## config.mk

```make
export PLATFORM = asap7
export DESIGN_NAME = sync_debounce_flat
export DESIGN_NICKNAME = d
export VERILOG_FILES = /design/src/rtl/sync_debounce_if.sv /design/src/rtl/sync_debounce.sv /design/src/flat_wrapper.sv
export SDC_FILE = /design/constraint.sdc
export NUM_CORES = 1
export LEC_CHECK = 0
export BUFFER_PORTS_ARGS = -buffer_cell BUFx2_ASAP7_75t_R
export CORE_MARGIN = 1
export CORE_UTILIZATION = 25
export CORNER = TC
export DETAILED_ROUTE_END_ITERATION = 10
export MAX_ROUTING_LAYER = M5
export PLACE_DENSITY = 0.49
export SLEW_MARGIN = 40
export SYNTH_ARGS = -nofsm -noshare
export SYNTH_HDL_FRONTEND = slang
export SYNTH_SLANG_ARGS = --single-unit
```

## constraint.sdc

```tcl
# times in ps, capacitances in fF
create_clock -name clk -period 770 [get_ports clk]
set_input_delay 77 -clock clk [delete_from_list [all_inputs] [get_ports clk]]
set_output_delay 77 -clock clk [all_outputs]
set_load 5 [all_outputs]
```

## src/rtl/sync_debounce_if.sv

```systemverilog
// sync_debounce_if: level input, glitch clear and debounced outputs.
// The master side drives din/clr_glitch; the slave side is the debouncer.
interface sync_debounce_if #(
    parameter int unsigned GLITCH_WIDTH = 8
) ();
    logic                    din;
    logic                    clr_glitch;
    logic                    dout;
    logic                    busy;
    logic                    rise;
    logic                    fall;
    logic [GLITCH_WIDTH-1:0] glitch_cnt;

    modport master (
        output din,
        output clr_glitch,
        input  dout,
        input  busy,
        input  rise,
        input  fall,
        input  glitch_cnt
    );

    modport slave (
        input  din,
        input  clr_glitch,
        output dout,
        output busy,
        output rise,
        output fall,
        output glitch_cnt
    );
endinterface

```

## src/rtl/sync_debounce.sv

```systemverilog
// sync_debounce: four-state debouncer with saturating glitch counter.
// Define SYNC_DEBOUNCE_EDGE_EN to build the rise/fall edge pulse registers.
module sync_debounce #(
    parameter int unsigned DEBOUNCE_CNT = 1000,
    parameter int unsigned CNT_WIDTH    = 16,
    parameter logic        RESET_VAL    = 1'b0,
    parameter int unsigned GLITCH_WIDTH = 8
) (
    input  logic            clk,
    input  logic            resetn,
    sync_debounce_if.slave  bus
);

    typedef enum logic [1:0] {
        STABLE_LO = 2'b00,
        CHECK_HI  = 2'b01,
        STABLE_HI = 2'b11,
        CHECK_LO  = 2'b10
    } state_e;

    localparam state_e RST_STATE = RESET_VAL ? STABLE_HI : STABLE_LO;
    localparam logic [CNT_WIDTH-1:0] CNT_LAST = CNT_WIDTH'(DEBOUNCE_CNT - 1);
    localparam logic [CNT_WIDTH-1:0] CNT_ONE  = CNT_WIDTH'(1);
    localparam logic [GLITCH_WIDTH-1:0] G_ONE = GLITCH_WIDTH'(1);
    localparam bit SINGLE = (DEBOUNCE_CNT == 1);

    state_e                  state_q, state_d;
    logic [CNT_WIDTH-1:0]    cnt_q, cnt_d;
    logic                    glitch_evt;
    logic [GLITCH_WIDTH-1:0] glitch_q, glitch_d;
    logic                    dout_q, dout_d;
    logic                    busy_q, busy_d;

    // State and stability counter registers
    always_ff @(posedge clk or negedge resetn) begin
        if (!resetn) begin
            state_q <= RST_STATE;
            cnt_q   <= '0;
        end else begin
            state_q <= state_d;
            cnt_q   <= cnt_d;
        end
    end

    // Next-state: qualify a differing din over DEBOUNCE_CNT edges
    always_comb begin
        state_d    = state_q;
        cnt_d      = cnt_q;
        glitch_evt = 1'b0;
        unique case (state_q)
            STABLE_LO: begin
                cnt_d = '0;
                if (bus.din) begin
                    if (SINGLE) begin
                        state_d = STABLE_HI;
                    end else begin
                        state_d = CHECK_HI;
                        cnt_d   = CNT_ONE;
                    end
                end
            end
            CHECK_HI: begin
                if (!bus.din) begin
                    state_d    = STABLE_LO;
                    cnt_d      = '0;
                    glitch_evt = 1'b1;
                end else if (cnt_q == CNT_LAST) begin
                    state_d = STABLE_HI;
                    cnt_d   = '0;
                end else begin
                    cnt_d = cnt_q + CNT_ONE;
                end
            end
            STABLE_HI: begin
                cnt_d = '0;
                if (!bus.din) begin
                    if (SINGLE) begin
                        state_d = STABLE_LO;
                    end else begin
                        state_d = CHECK_LO;
                        cnt_d   = CNT_ONE;
                    end
                end
            end
            CHECK_LO: begin
                if (bus.din) begin
                    state_d    = STABLE_HI;
                    cnt_d      = '0;
                    glitch_evt = 1'b1;
                end else if (cnt_q == CNT_LAST) begin
                    state_d = STABLE_LO;
                    cnt_d   = '0;
                end else begin
                    cnt_d = cnt_q + CNT_ONE;
                end
            end
            default: begin
                state_d = RST_STATE;
                cnt_d   = '0;
            end
        endcase
    end

    // Output decode from the next state so outputs register with it
    always_comb begin
        dout_d = (state_d == STABLE_HI) || (state_d == CHECK_LO);
        busy_d = (state_d == CHECK_HI) || (state_d == CHECK_LO);
    end

    // Registered level and busy outputs
    always_ff @(posedge clk or negedge resetn) begin
        if (!resetn) begin
            dout_q <= RESET_VAL;
            busy_q <= 1'b0;
        end else begin
            dout_q <= dout_d;
            busy_q <= busy_d;
        end
    end

    // Glitch counter next value: clear wins, then saturating increment
    always_comb begin
        glitch_d = glitch_q;
        if (bus.clr_glitch) begin
            glitch_d = '0;
        end else if (glitch_evt && (glitch_q != '1)) begin
            glitch_d = glitch_q + G_ONE;
        end
    end

    // Glitch counter register
    always_ff @(posedge clk or negedge resetn) begin
        if (!resetn) begin
            glitch_q <= '0;
        end else begin
            glitch_q <= glitch_d;
        end
    end

`ifdef SYNC_DEBOUNCE_EDGE_EN
    logic rise_q, rise_d;
    logic fall_q, fall_d;

    // Edge pulses line up with the dout register update
    always_comb begin
        rise_d = dout_d & ~dout_q;
        fall_d = ~dout_d & dout_q;
    end

    // Edge pulse registers
    always_ff @(posedge clk or negedge resetn) begin
        if (!resetn) begin
            rise_q <= 1'b0;
            fall_q <= 1'b0;
        end else begin
            rise_q <= rise_d;
            fall_q <= fall_d;
        end
    end

    assign bus.rise = rise_q;
    assign bus.fall = fall_q;

    a_edge_excl: assert property (
        @(posedge clk) disable iff (!resetn) !(rise_q && fall_q));
`else
    assign bus.rise = 1'b0;
    assign bus.fall = 1'b0;
`endif

    assign bus.dout       = dout_q;
    assign bus.busy       = busy_q;
    assign bus.glitch_cnt = glitch_q;

    a_cnt_bound: assert property (
        @(posedge clk) disable iff (!resetn) cnt_q <= CNT_LAST);

    a_busy_state: assert property (
        @(posedge clk) disable iff (!resetn)
        busy_q == ((state_q == CHECK_HI) || (state_q == CHECK_LO)));

endmodule

```

## src/flat_wrapper.sv

```systemverilog
// flat-port wrapper written by rule: the top's interface ports become plain ports
module sync_debounce_flat 
#(
    parameter int unsigned DEBOUNCE_CNT = 1000,
    parameter int unsigned CNT_WIDTH    = 16,
    parameter logic        RESET_VAL    = 1'b0,
    parameter int unsigned GLITCH_WIDTH = 8
)
  (clk, resetn, bus_din, bus_clr_glitch, bus_dout, bus_busy, bus_rise, bus_fall, bus_glitch_cnt);
  sync_debounce_if #(.GLITCH_WIDTH(GLITCH_WIDTH)) bus_i ();
  input  logic clk;
  input  logic resetn;
  input wire logic [$bits(bus_i.din)-1:0] bus_din;
  input wire logic [$bits(bus_i.clr_glitch)-1:0] bus_clr_glitch;
  output wire logic [$bits(bus_i.dout)-1:0] bus_dout;
  output wire logic [$bits(bus_i.busy)-1:0] bus_busy;
  output wire logic [$bits(bus_i.rise)-1:0] bus_rise;
  output wire logic [$bits(bus_i.fall)-1:0] bus_fall;
  output wire logic [$bits(bus_i.glitch_cnt)-1:0] bus_glitch_cnt;
  assign bus_i.din = bus_din;
  assign bus_i.clr_glitch = bus_clr_glitch;
  assign bus_dout = bus_i.dout;
  assign bus_busy = bus_i.busy;
  assign bus_rise = bus_i.rise;
  assign bus_fall = bus_i.fall;
  assign bus_glitch_cnt = bus_i.glitch_cnt;
  sync_debounce #(.DEBOUNCE_CNT(DEBOUNCE_CNT), .CNT_WIDTH(CNT_WIDTH), .RESET_VAL(RESET_VAL), .GLITCH_WIDTH(GLITCH_WIDTH)) u_core (.clk(clk), .resetn(resetn), .bus(bus_i));
endmodule
```

==> metrics.md, run 1 <==
| Metric | Value |
|---|---|
| Status | finished clean |
| Placement row count | 33 |
| Count of pins over their slew limit | 0 |
| Fraction of power spent switching nets | 35.7% |
| Clk root buf | BUFx2 |
| Worst Path Max Fanout | 5 |
| Vertical extent of the die | 11.0 µm |
| Maximum capacitance violations | 0 |
| Required time of the critical path | 809 ps |
| Largest net degree at the start of global routing | 28 |
| Count of boundary I/O pins | 16 |
| Syn Area/Cell | 0.149 µm² |
| Final #Nets | 183 |
| H-tree levels | 1 |
| Synth cell types | 23 |
| RSZ-0062 raised after global routing | no |
| DP HPWL | 242 µm |
| Final Util | 30.6% |
| Post-detailed-route via-to-cell ratio | 5.39 |
| Final ANT Viol Nets | 0 |
| Tot GR Track Use | 4.68% |
| Slew @ Worst Pin | 128 ps |
| Power Density | 2010 nW/µm² |
| Worst path setup slack after routing | 453 ps |
| Setup skew after layout | 5.43 ps |
| Yosys synthesis warning count | 1 |
| Sw power | 17.6 µW |
| Minimum period implied by the final worst setup slack | 317 ps |
| Final antenna diode count | 0 |
| Data arrival, critical path | 356 ps |
| First-pass detailed-route iteration total | 2 |
| Final routed wirelength across all metal layers | 339 µm |
| Overall power of the completed layout | 49.2 µW |
| Nature of the critical path endpoint | flip-flop |
| Critical-path top delay cell | DFFASRHQNx1 |
| Total number of clock tree sinks | 27 |
| # Post-CTS Setup Buffers | 0 |
| Setup TNS | 0 ps |
| Number of gates resized after cts | 0 |
| Share of the clock period used by the worst path after layout | 41.2% |
| TritonCTS clock tree | done |
| Starting density of the core | 25.5% |
| Die boundary width | 11.0 µm |
| Worst stage delay on the critical path | 81 ps |
| Num CTS Buffers | 3 |
| Final setup fails | 0 |
| Port Buffers | 13 |
| Worst setup path category | flip-flop to flip-flop |
| Sequential group share of total power | 50.4% |
| Cell occurring most often along the worst timing path | OR5x1 |
| Clock network latency to the later pin of the worst-skew pair | 52 ps |
| Detailed Route Iter0 Violations | 53 |
| Mapped Area | 20.4 µm² |
| Int Pwr | 31.6 µW |
| Highest attainable clock frequency | 3150 MHz |
| Leakage power total | 16.1 nW |
| Final worst hold slack | 25.3 ps |
| Share of final-layout standard cells stronger than drive strength 1 | 25.8% |
| Post-placement setup slack | 459 ps |
| Floorplan Core Area | 79.9 µm² |
| Gate count after technology mapping | 137 |
| Post-CTS clock slew at the launch and capture registers of the worst setup and hold paths | 45 ps |
| Global route total overflow | 0 |
| Category of the worst setup path launch point | flip-flop |
| Worst hold path class | primary input to flip-flop |
| Relative slew slack | 59.9% |
| Number of hold violations in the final report | 0 |
| Logic pwr share | 13.3% |
| VDD IR-drop max | 0.833 mV |
| Clock group share of total power | 36.3% |
| Number of global-route vias before repair | 1265 |
| Die outline area | 122 µm² |
| Wire length of the first global-routing pass | 568 µm |
| Routed wirelength normalized by instance count | 1.39 µm |
| Post-detailed-route DRC marker count | 0 |
| Hold-fix buffer count after cts | 0 |
| Buffer levels on the longest clock path | 2 |
| Weighted congestion at the end of routability-driven global placement | 0.538 |
| Part of the Yosys area used for sequential elements | 50.3% |
| Number of synthesized register bits | 27 |
| Total of fill cells in the finished design | 404 |
| Vias post-DR | 1314 |
| CP cell instances | OR5x1 -> OR5x1 -> OR3x1 -> XOR2x2 -> AND2x4 |
| Post-synthesis to final-layout area growth | 20.3% |
## metrics by stage
stage	area [µm²]	cells
3_5_place_dp	24.2	240
3_3_place_gp	24.2	240
5_1_grt	24.5	244
2_1_floorplan	21.5	164
6_report	24.5	244
4_1_cts	24.5	244
## layout make-up
class / instances / area (µm²) / area share, %
tap: 66 / 1.92 / 7.86
inverter: 15 / 0.656 / 2.68
timing repair buffer: 13 / 0.948 / 3.87
sequential: 27 / 10.2 / 41.8
clock buffer: 4 / 0.292 / 1.19
multi-input combinational: 90 / 9.16 / 37.4
tie: 29 / 1.27 / 5.18
## synth_stat cells
cell type,n,area [µm²]
DFFASRHQNx1,27,10.2
AND3x1,17,1.49
INVx1,15,0.656
NAND2x1,9,0.787
OAI21x1,7,0.816
OR2x2,7,0.612
OR3x1,7,0.612
AND2x2,6,0.525
AO21x1,6,0.525
OR4x1,5,0.510
XOR2x2,5,0.802
OA211x2,4,0.467
AND4x1,3,0.306
BUFx2,3,0.219
NOR2x1,3,0.262
OR5x1,3,0.350
XNOR2x2,3,0.481
OA21x2,2,0.204
AND2x4,1,0.146
AOI21x1,1,0.117
OA22x2,1,0.146
TIEHIx1,1,0.0437
TIELOx1,1,0.0437
## path summary, 6_finish.rpt
path | startpoint | endpoint | slack, ps | cells past startpoint
setup / recovery | u_core.cnt_q[1]$_DFF_PN0_ | u_core.cnt_q[15]$_DFF_PN0_ | 453 | 5
hold / removal | bus_din | u_core.state_q[0]$_DFF_PN0_ | 25 | 1
setup reg to reg | u_core.cnt_q[1]$_DFF_PN0_ | u_core.cnt_q[15]$_DFF_PN0_ | 453 | 5
hold reg to reg | u_core.bus.glitch_cnt[7]$_DFFE_PN0P_ | u_core.bus.glitch_cnt[7]$_DFFE_PN0P_ | 62 | 1
max in group asynchronous | resetn | u_core.bus.glitch_cnt[5]$_DFFE_PN0P_ | 701 | 1
min in group asynchronous | resetn | u_core.cnt_q[7]$_DFF_PN0_ | 32 | 1
## cells by family after synthesis
group                  after synthesis  share of synthesized area, %
AND/OR/NAND/NOR                     61                          27.5
flip-flops                          27                          50.3
AO/OA/AOI/OAI                       21                          11.2
buffers and inverters               18                          4.30
XOR/XNOR                             8                          6.30
other                                2                         0.430
## flip-flops by register name (all words and copies together) (netlist names)
name,count
u_core.bus.dout,1
u_core.bus.glitch_cnt,8
u_core.state_q,1
u_core.cnt_q,16
u_core.bus.busy,1
## layout by cell type (no fill, tap or decap), types with 4 or more instances in the layout
master	Yosys	routed
AND2x2	6	6
AND3x1	17	17
AO21x1	6	6
BUFx2	3	17
DFFASRHQNx1	27	27
INVx1	15	15
NAND2x1	9	9
OA211x2	4	4
OAI21x1	7	7
OR2x2	7	7
OR3x1	7	7
OR4x1	5	5
TIEHIx1	1	27
XOR2x2	5	5
## per-layer routing
| metal | routed length [µm] | GRT usage (%) | up-vias | part of all wire, % |
|---|---|---|---|---|
| M3 | 164 | 6.78 | 46 | 48 |
| M2 | 150 | 8.55 | 740 | 44 |
| M4 | 16 | 1.35 | 10 | 4.7 |
| M1 | - | - | 518 | - |
| M6 | 0 | - | 0 | 0 |
| M5 | 6 | 0.922 | 0 | 1.8 |
| M7 | 0 | - | - | 0 |
## power groups by stage
stage          Combinational (mW)  Clock [mW]  Sequential (mW)
6_report                  0.00655      0.0179           0.0248
5_1_grt                   0.00701      0.0197           0.0248
4_1_cts                   0.00661      0.0187           0.0248
3_5_place_dp              0.00659           0           0.0258
2_1_floorplan             0.00492           0           0.0257
3_3_place_gp              0.00663           0           0.0258
## worst max-delay path: cells and delay by family (launching register included)
kind | cells | cell delay, ps
XOR/XNOR | 1 | 36
flip-flops | 1 | 81
AND/OR/NAND/NOR | 4 | 188
No activity file was read; power rests on OpenSTA's default activity.
==> run 2, diff against run 1 <==
- PLACE_DENSITY: 0.49 -> 0.5
- clock period: 770 -> 290 ps (I/O delays scaled with it)
==> metrics.md, run 2 (same netlist as run 1, synthesis figures left out) <==
| Metric | Value |
|---|---|
| Final worst hold slack | 0.457 ps |
| Final antenna diode count | 0 |
| GR Util M2 | 9.00% |
| Worst setup path category | flip-flop to flip-flop |
| Weighted congestion at the end of routability-driven global placement | 0.541 |
| Number of global-route vias before repair | 1319 |
| Critical-path top delay cell | DFFASRHQNx1 |
| Wire length of the first global-routing pass | 583 µm |
| H-tree levels | 1 |
| Final #Nets | 209 |
| Maximum capacitance violations | 0 |
| Detailed Route Iter0 Violations | 14 |
| Cells on worst reg2reg path | 5 |
| Num CTS Buffers | 3 |
| DP HPWL | 260 µm |
| Cell occurring most often along the worst timing path | OR5x1 |
| Nature of the critical path endpoint | flip-flop |
| Clk root buf | BUFx2 |
| Relative slew slack | 62.1% |
| Setup skew after layout | 6.57 ps |
| Die boundary width | 11.0 µm |
| Count of pins over their slew limit | 0 |
| Total of fill cells in the finished design | 419 |
| Global route total overflow | 0 |
| M4 Usage GRT | 1.41% |
| CP cell instances | OR5x1 -> OR5x1 -> OR3x1 -> XOR2x2 -> AND2x4 |
| Vertical extent of the die | 11.0 µm |
| First-pass detailed-route iteration total | 3 |
| Number of hold violations in the final report | 0 |
| Slew @ Worst Pin | 121 ps |
| Post-CTS clock slew at the launch and capture registers of the worst setup and hold paths | 51 ps |
| Share of the clock period used by the worst path after layout | 98.3% |
| Tot GR Track Use | 4.81% |
| Busiest grt layer | M2 |
| Global routing M3 resource utilization | 6.86% |
| Post-placement setup slack | 8.49 ps |
| Minimum period implied by the final worst setup slack | 285 ps |
| Worst path setup slack after routing | 4.97 ps |
| Largest Register | u_core.cnt_q |
| Highest attainable clock frequency | 3510 MHz |
| Leakage power total | 20.4 nW |
| Setup TNS | 0 ps |
| Category of the worst setup path launch point | flip-flop |
| Share of final-layout standard cells stronger than drive strength 1 | 35.3% |
| Floorplan Core Area | 79.9 µm² |
| Origin of the critical flop-to-flop path | u_core.cnt_q[0]$_DFF_PN0_ |
| Die outline area | 122 µm² |
| Cell family contributing the most delay on the critical path | simple AND/OR/NAND/NOR gates |
| Total number of clock tree sinks | 27 |
| VDD IR-drop max | 1.93 mV |
| Status | finished clean |
| TritonCTS clock tree | done |
| Worst hold path class | primary input to async pin |
| Leading cell types in the layout, fill and taps excluded | DFFASRHQNx1 (27), TIEHIx1 (27), BUFx2 (21), BUFx3 (21), AND3x1 (17) |
| Routed wirelength normalized by instance count | 1.29 µm |
| Placement row count | 33 |
| Worst Path Max Fanout | 5 |
| Endpoint of the worst-slack reg-to-reg timing path | u_core.cnt_q[15]$_DFF_PN0_ |
| Overall power of the completed layout | 135 µW |
| Port Buffers | 13 |
| Setup slack, reg-to-reg | 5 ps |
| Buffer levels on the longest clock path | 2 |
| Starting density of the core | 25.5% |
| Post-detailed-route via-to-cell ratio | 5.14 |
| RSZ-0062 raised after global routing | yes |
| Final setup fails | 0 |
| Worst Path Buf+Inv | 0 |
| Final routed wirelength across all metal layers | 348 µm |
| Post-detailed-route DRC marker count | 0 |
| Number of gates resized after cts | 0 |
| Data arrival, critical path | 326 ps |
| Final ANT Viol Nets | 0 |
| Cell area reported after detailed placement | 25.9 µm² |
| Largest net degree at the start of global routing | 28 |
| Post-synthesis to final-layout area growth | 31.2% |
| Finished Cell Area | 26.7 µm² |
| Count of boundary I/O pins | 16 |
| Vias post-DR | 1388 |
| Max FFs per register | 16 |
| Worst stage delay on the critical path | 70 ps |
| Clock network latency to the later pin of the worst-skew pair | 54 ps |
| Required time of the critical path | 331 ps |
| Power Density | 5050 nW/µm² |
-- run 2: changes by cell type in the layout (fill, tap and decap cells not counted), sizes merged --
cell	previous run	this run
BUF	17	42
INV	15	16
-- run 2: worst max path at each step --
stage / startpoint / end / slack (ps) / cells past startpoint
after floorplan: u_core.cnt_q[0]$_DFF_PN0_ / u_core.cnt_q[15]$_DFF_PN0_ / -9 / 5
after global placement: u_core.cnt_q[4]$_DFF_PN0_ / u_core.cnt_q[15]$_DFF_PN0_ / 10 / 5
after detailed placement: u_core.cnt_q[4]$_DFF_PN0_ / u_core.cnt_q[15]$_DFF_PN0_ / 8 / 5
after CTS: u_core.cnt_q[4]$_DFF_PN0_ / u_core.cnt_q[15]$_DFF_PN0_ / 4 / 5
after global routing: u_core.cnt_q[0]$_DFF_PN0_ / u_core.cnt_q[15]$_DFF_PN0_ / -2 / 5
final: u_core.cnt_q[0]$_DFF_PN0_ / u_core.cnt_q[15]$_DFF_PN0_ / 5 / 5
-- run 2: power breakdown --
group	total, mW	internal [mW]	switching [mW]	leakage (nW)
registers	0.0648	0.0640	0.000792	3.92
logic	0.0218	0.00850	0.0133	16.2
clock network	0.0484	0.0126	0.0358	0.307
-- run 2: per-layer routing --
metal  wire (µm)  part of all wire [%]
M2           157                    45
M3           160                    46
M4            21                   6.0
M5             8                   2.3
M6             0                     0
M7             0                     0
-- run 2: final cells by class --
cell class              instances  area [µm²]  share of cell area [%]
multi-input cells              90        9.16                    34.3
clock inverters                 1      0.0875                   0.328
clock buffers                   3       0.219                   0.819
tie cells                      29        1.27                    4.75
well taps                      66        1.92                    7.21
repair buffers                 39        3.15                    11.8
flip-flops and latches         27        10.2                    38.3
inverters                      15       0.656                    2.46
-- run 2: repair_timing --
| action | 4_1_cts | 5_1_grt |
|---|---|---|
| endpoints found under the hold margin | 30 | 0 |
| setup endpoints to repair | 0 | 3 |
| hold buffers | 5 | 0 |
| setup buffers | 0 | 2 |
-- run 2: metrics by stage --
stage / utilization, % / std cells
2_1_floorplan: - / 164
3_3_place_gp: 32.4 / 259
3_5_place_dp: 32.4 / 259
4_1_cts: 33.2 / 268
5_1_grt: 33.4 / 270
6_report: 33.4 / 270
-- run 2: worst register-to-register path, stage delays in order (launching register included) --
cell	delay, ps
DFFASRHQNx1	70
OR5x1	62
OR5x1	55
OR3x1	34
XOR2x2	36
AND2x4	18
==> run 3, diff against run 2 <==
- BUFFER_PORTS_ARGS: -buffer_cell BUFx2_ASAP7_75t_R -> -buffer_cell BUFx4_ASAP7_75t_R
==> metrics.md, run 3 (same netlist as run 1, synthesis figures left out) <==
| Metric | Value |
|---|---|
| Largest net degree at the start of global routing | 28 |
| Cell family contributing the most delay on the critical path | simple AND/OR/NAND/NOR gates |
| Detailed Route Iter0 Violations | 26 |
| Relative slew slack | 59.5% |
| Length of routed M3 wiring | 174 µm |
| Post-detailed-route via-to-cell ratio | 5.32 |
| Placement row count | 33 |
| Vertical extent of the die | 11.0 µm |
| Total routed wire length on the M2 layer | 159 µm |
| Worst Path Max Fanout | 5 |
| Flip-flop and latch area | 10.2 µm² |
| Number of gates resized after cts | 0 |
| RSZ-0062 raised after global routing | yes |
| Clk root buf | BUFx2 |
| Vias post-DR | 1431 |
| Leading cell types in the layout, fill and taps excluded | DFFASRHQNx1 (27), TIEHIx1 (27), BUFx3 (19) |
| Starting density of the core | 25.5% |
| Setup TNS | 0 ps |
| Port Buffers | 13 |
| Tot GR Track Use | 4.94% |
| Largest Register | u_core.cnt_q |
| Clock group share of total power | 35.0% |
| Count of boundary I/O pins | 16 |
| Minimum period implied by the final worst setup slack | 286 ps |
| Num CTS Buffers | 3 |
| Buffer levels on the longest clock path | 2 |
| First-pass detailed-route iteration total | 2 |
| Max FFs per register | 16 |
| Setup skew after layout | 5.70 ps |
| Worst setup path category | flip-flop to flip-flop |
| Post-detailed-route DRC marker count | 0 |
| Maximum capacitance violations | 0 |
| Total of fill cells in the finished design | 400 |
| Sequential group share of total power | 48.0% |
| Number of hold violations in the final report | 0 |
| Clock network latency to the later pin of the worst-skew pair | 52 ps |
| Count of pins over their slew limit | 0 |
| Fraction of power spent switching nets | 35.1% |
| CP cell instances | OR5x1 -> OR5x1 -> OR3x1 -> XOR2x2 -> AND2x4 |
| Total number of clock tree sinks | 27 |
| Int Pwr | 87.7 µW |
| Slew @ Worst Pin | 130 ps |
| Share of final-layout standard cells stronger than drive strength 1 | 35.0% |
| Highest attainable clock frequency | 3500 MHz |
| Post-CTS clock slew at the launch and capture registers of the worst setup and hold paths | 45 ps |
| Data arrival, critical path | 325 ps |
| Weighted congestion at the end of routability-driven global placement | 0.532 |
| Die boundary width | 11.0 µm |
| Worst Path Buf+Inv | 0 |
| Combined area of the multi-input logic cells | 9.16 µm² |
| Final setup fails | 0 |
| Global route total overflow | 0 |
| Final antenna diode count | 0 |
| Share of the clock period used by the worst path after layout | 98.6% |
| Post-synthesis to final-layout area growth | 32.4% |
| Leakage power total | 21.1 nW |
| Critical-path top delay cell | DFFASRHQNx1 |
| Required time of the critical path | 329 ps |
| Final #Nets | 208 |
| Sw power | 47.4 µW |
| Final routed wirelength across all metal layers | 358 µm |
| Cell area reported after detailed placement | 26.1 µm² |
| Logic pwr share | 17.0% |
| Final ANT Viol Nets | 0 |
| Worst stage delay on the critical path | 70 ps |
| Nature of the critical path endpoint | flip-flop |
| Number of global-route vias before repair | 1353 |
| H-tree levels | 1 |
| Category of the worst setup path launch point | flip-flop |
| DP HPWL | 262 µm |
| Status | finished clean |
| Setup slack, reg-to-reg | 4 ps |
| Worst hold path class | primary input to flip-flop |
| Routed wirelength normalized by instance count | 1.33 µm |
| Finished Cell Area | 27.0 µm² |
| Final Util | 33.8% |
| Amount of wire on M4 after detailed routing | 16 µm |
| TritonCTS clock tree | done |
| VDD IR-drop max | 2.01 mV |
| Die outline area | 122 µm² |
| Floorplan Core Area | 79.9 µm² |
| Wire length of the first global-routing pass | 604 µm |
| Cell occurring most often along the worst timing path | OR5x1 |
| Power Density | 5010 nW/µm² |
## run 3: cell types whose count changed in the layout (fill, tap and decap cells not counted), sizes merged
cell / change
INV: -1
## run 3: per-stage QoR
stage	instances	hold slack, ps	worst slack [ps]	power, mW
2_1_floorplan	164	7.84	-9.13	0.0812
3_3_place_gp	257	44.8	9.82	0.0890
3_5_place_dp	257	44.9	7.76	0.0890
4_1_cts	267	12.8	0.797	0.138
5_1_grt	269	13.4	-1.54	0.142
6_report	269	15.9	3.94	0.135
## run 3: layout make-up
| class | instances | area share, % |
|---|---|---|
| Inverter | 15 | 2.43 |
| Tie cell | 29 | 4.71 |
| Timing Repair Buffer | 38 | 12.7 |
| Tap cell | 66 | 7.14 |
| Multi-Input combinational cell | 90 | 34.0 |
| Sequential cell | 27 | 38.0 |
| Clock buffer | 4 | 1.08 |
## run 3: power by group through the flow
| stage | Combinational [mW] | Clock (mW) | Sequential, mW |
|---|---|---|---|
| 5_1_grt | 0.0244 | 0.0524 | 0.0649 |
| 2_1_floorplan | 0.0130 | 0 | 0.0681 |
| 4_1_cts | 0.0230 | 0.0500 | 0.0648 |
| 3_3_place_gp | 0.0216 | 0 | 0.0674 |
| 6_report | 0.0230 | 0.0474 | 0.0648 |
| 3_5_place_dp | 0.0217 | 0 | 0.0673 |
## run 3: path summary, 6_finish.rpt
kind	cells after the start	to	from
min in group asynchronous	3	u_core.cnt_q[8]$_DFF_PN0_	resetn
worst min-delay path	3	u_core.state_q[0]$_DFF_PN0_	bus_din
worst max register to register	5	u_core.cnt_q[15]$_DFF_PN0_	u_core.cnt_q[0]$_DFF_PN0_
worst min register to register	1	u_core.bus.glitch_cnt[7]$_DFFE_PN0P_	u_core.bus.glitch_cnt[7]$_DFFE_PN0P_
worst max-delay path	5	u_core.cnt_q[15]$_DFF_PN0_	u_core.cnt_q[0]$_DFF_PN0_
max in group asynchronous	3	u_core.cnt_q[1]$_DFF_PN0_	resetn
## run 3: worst register-to-register path, delay by kind of cell, from the launching register on
| family | cells | stage delay [ps] |
|---|---|---|
| and+or+nand+nor | 4 | 169 |
| DFF | 1 | 70 |
| xor gates and xnor gates | 1 | 36 |
## run 3: repair_timing
action                                  4_1_cts  5_1_grt
hold buffers                                  6        0
hold endpoints to repair                     30        0
endpoints found under the setup margin        0        3
setup buffers                                 0        2
## run 3: layer usage
layer,global-route usage (%),up-vias,share of wire [%]
M1,-,568,-
M2,8.81,826,44
M3,7.29,26,49
M4,1.64,11,4.5
M5,0.819,0,2.0
M6,-,0,0
M7,-,-,0
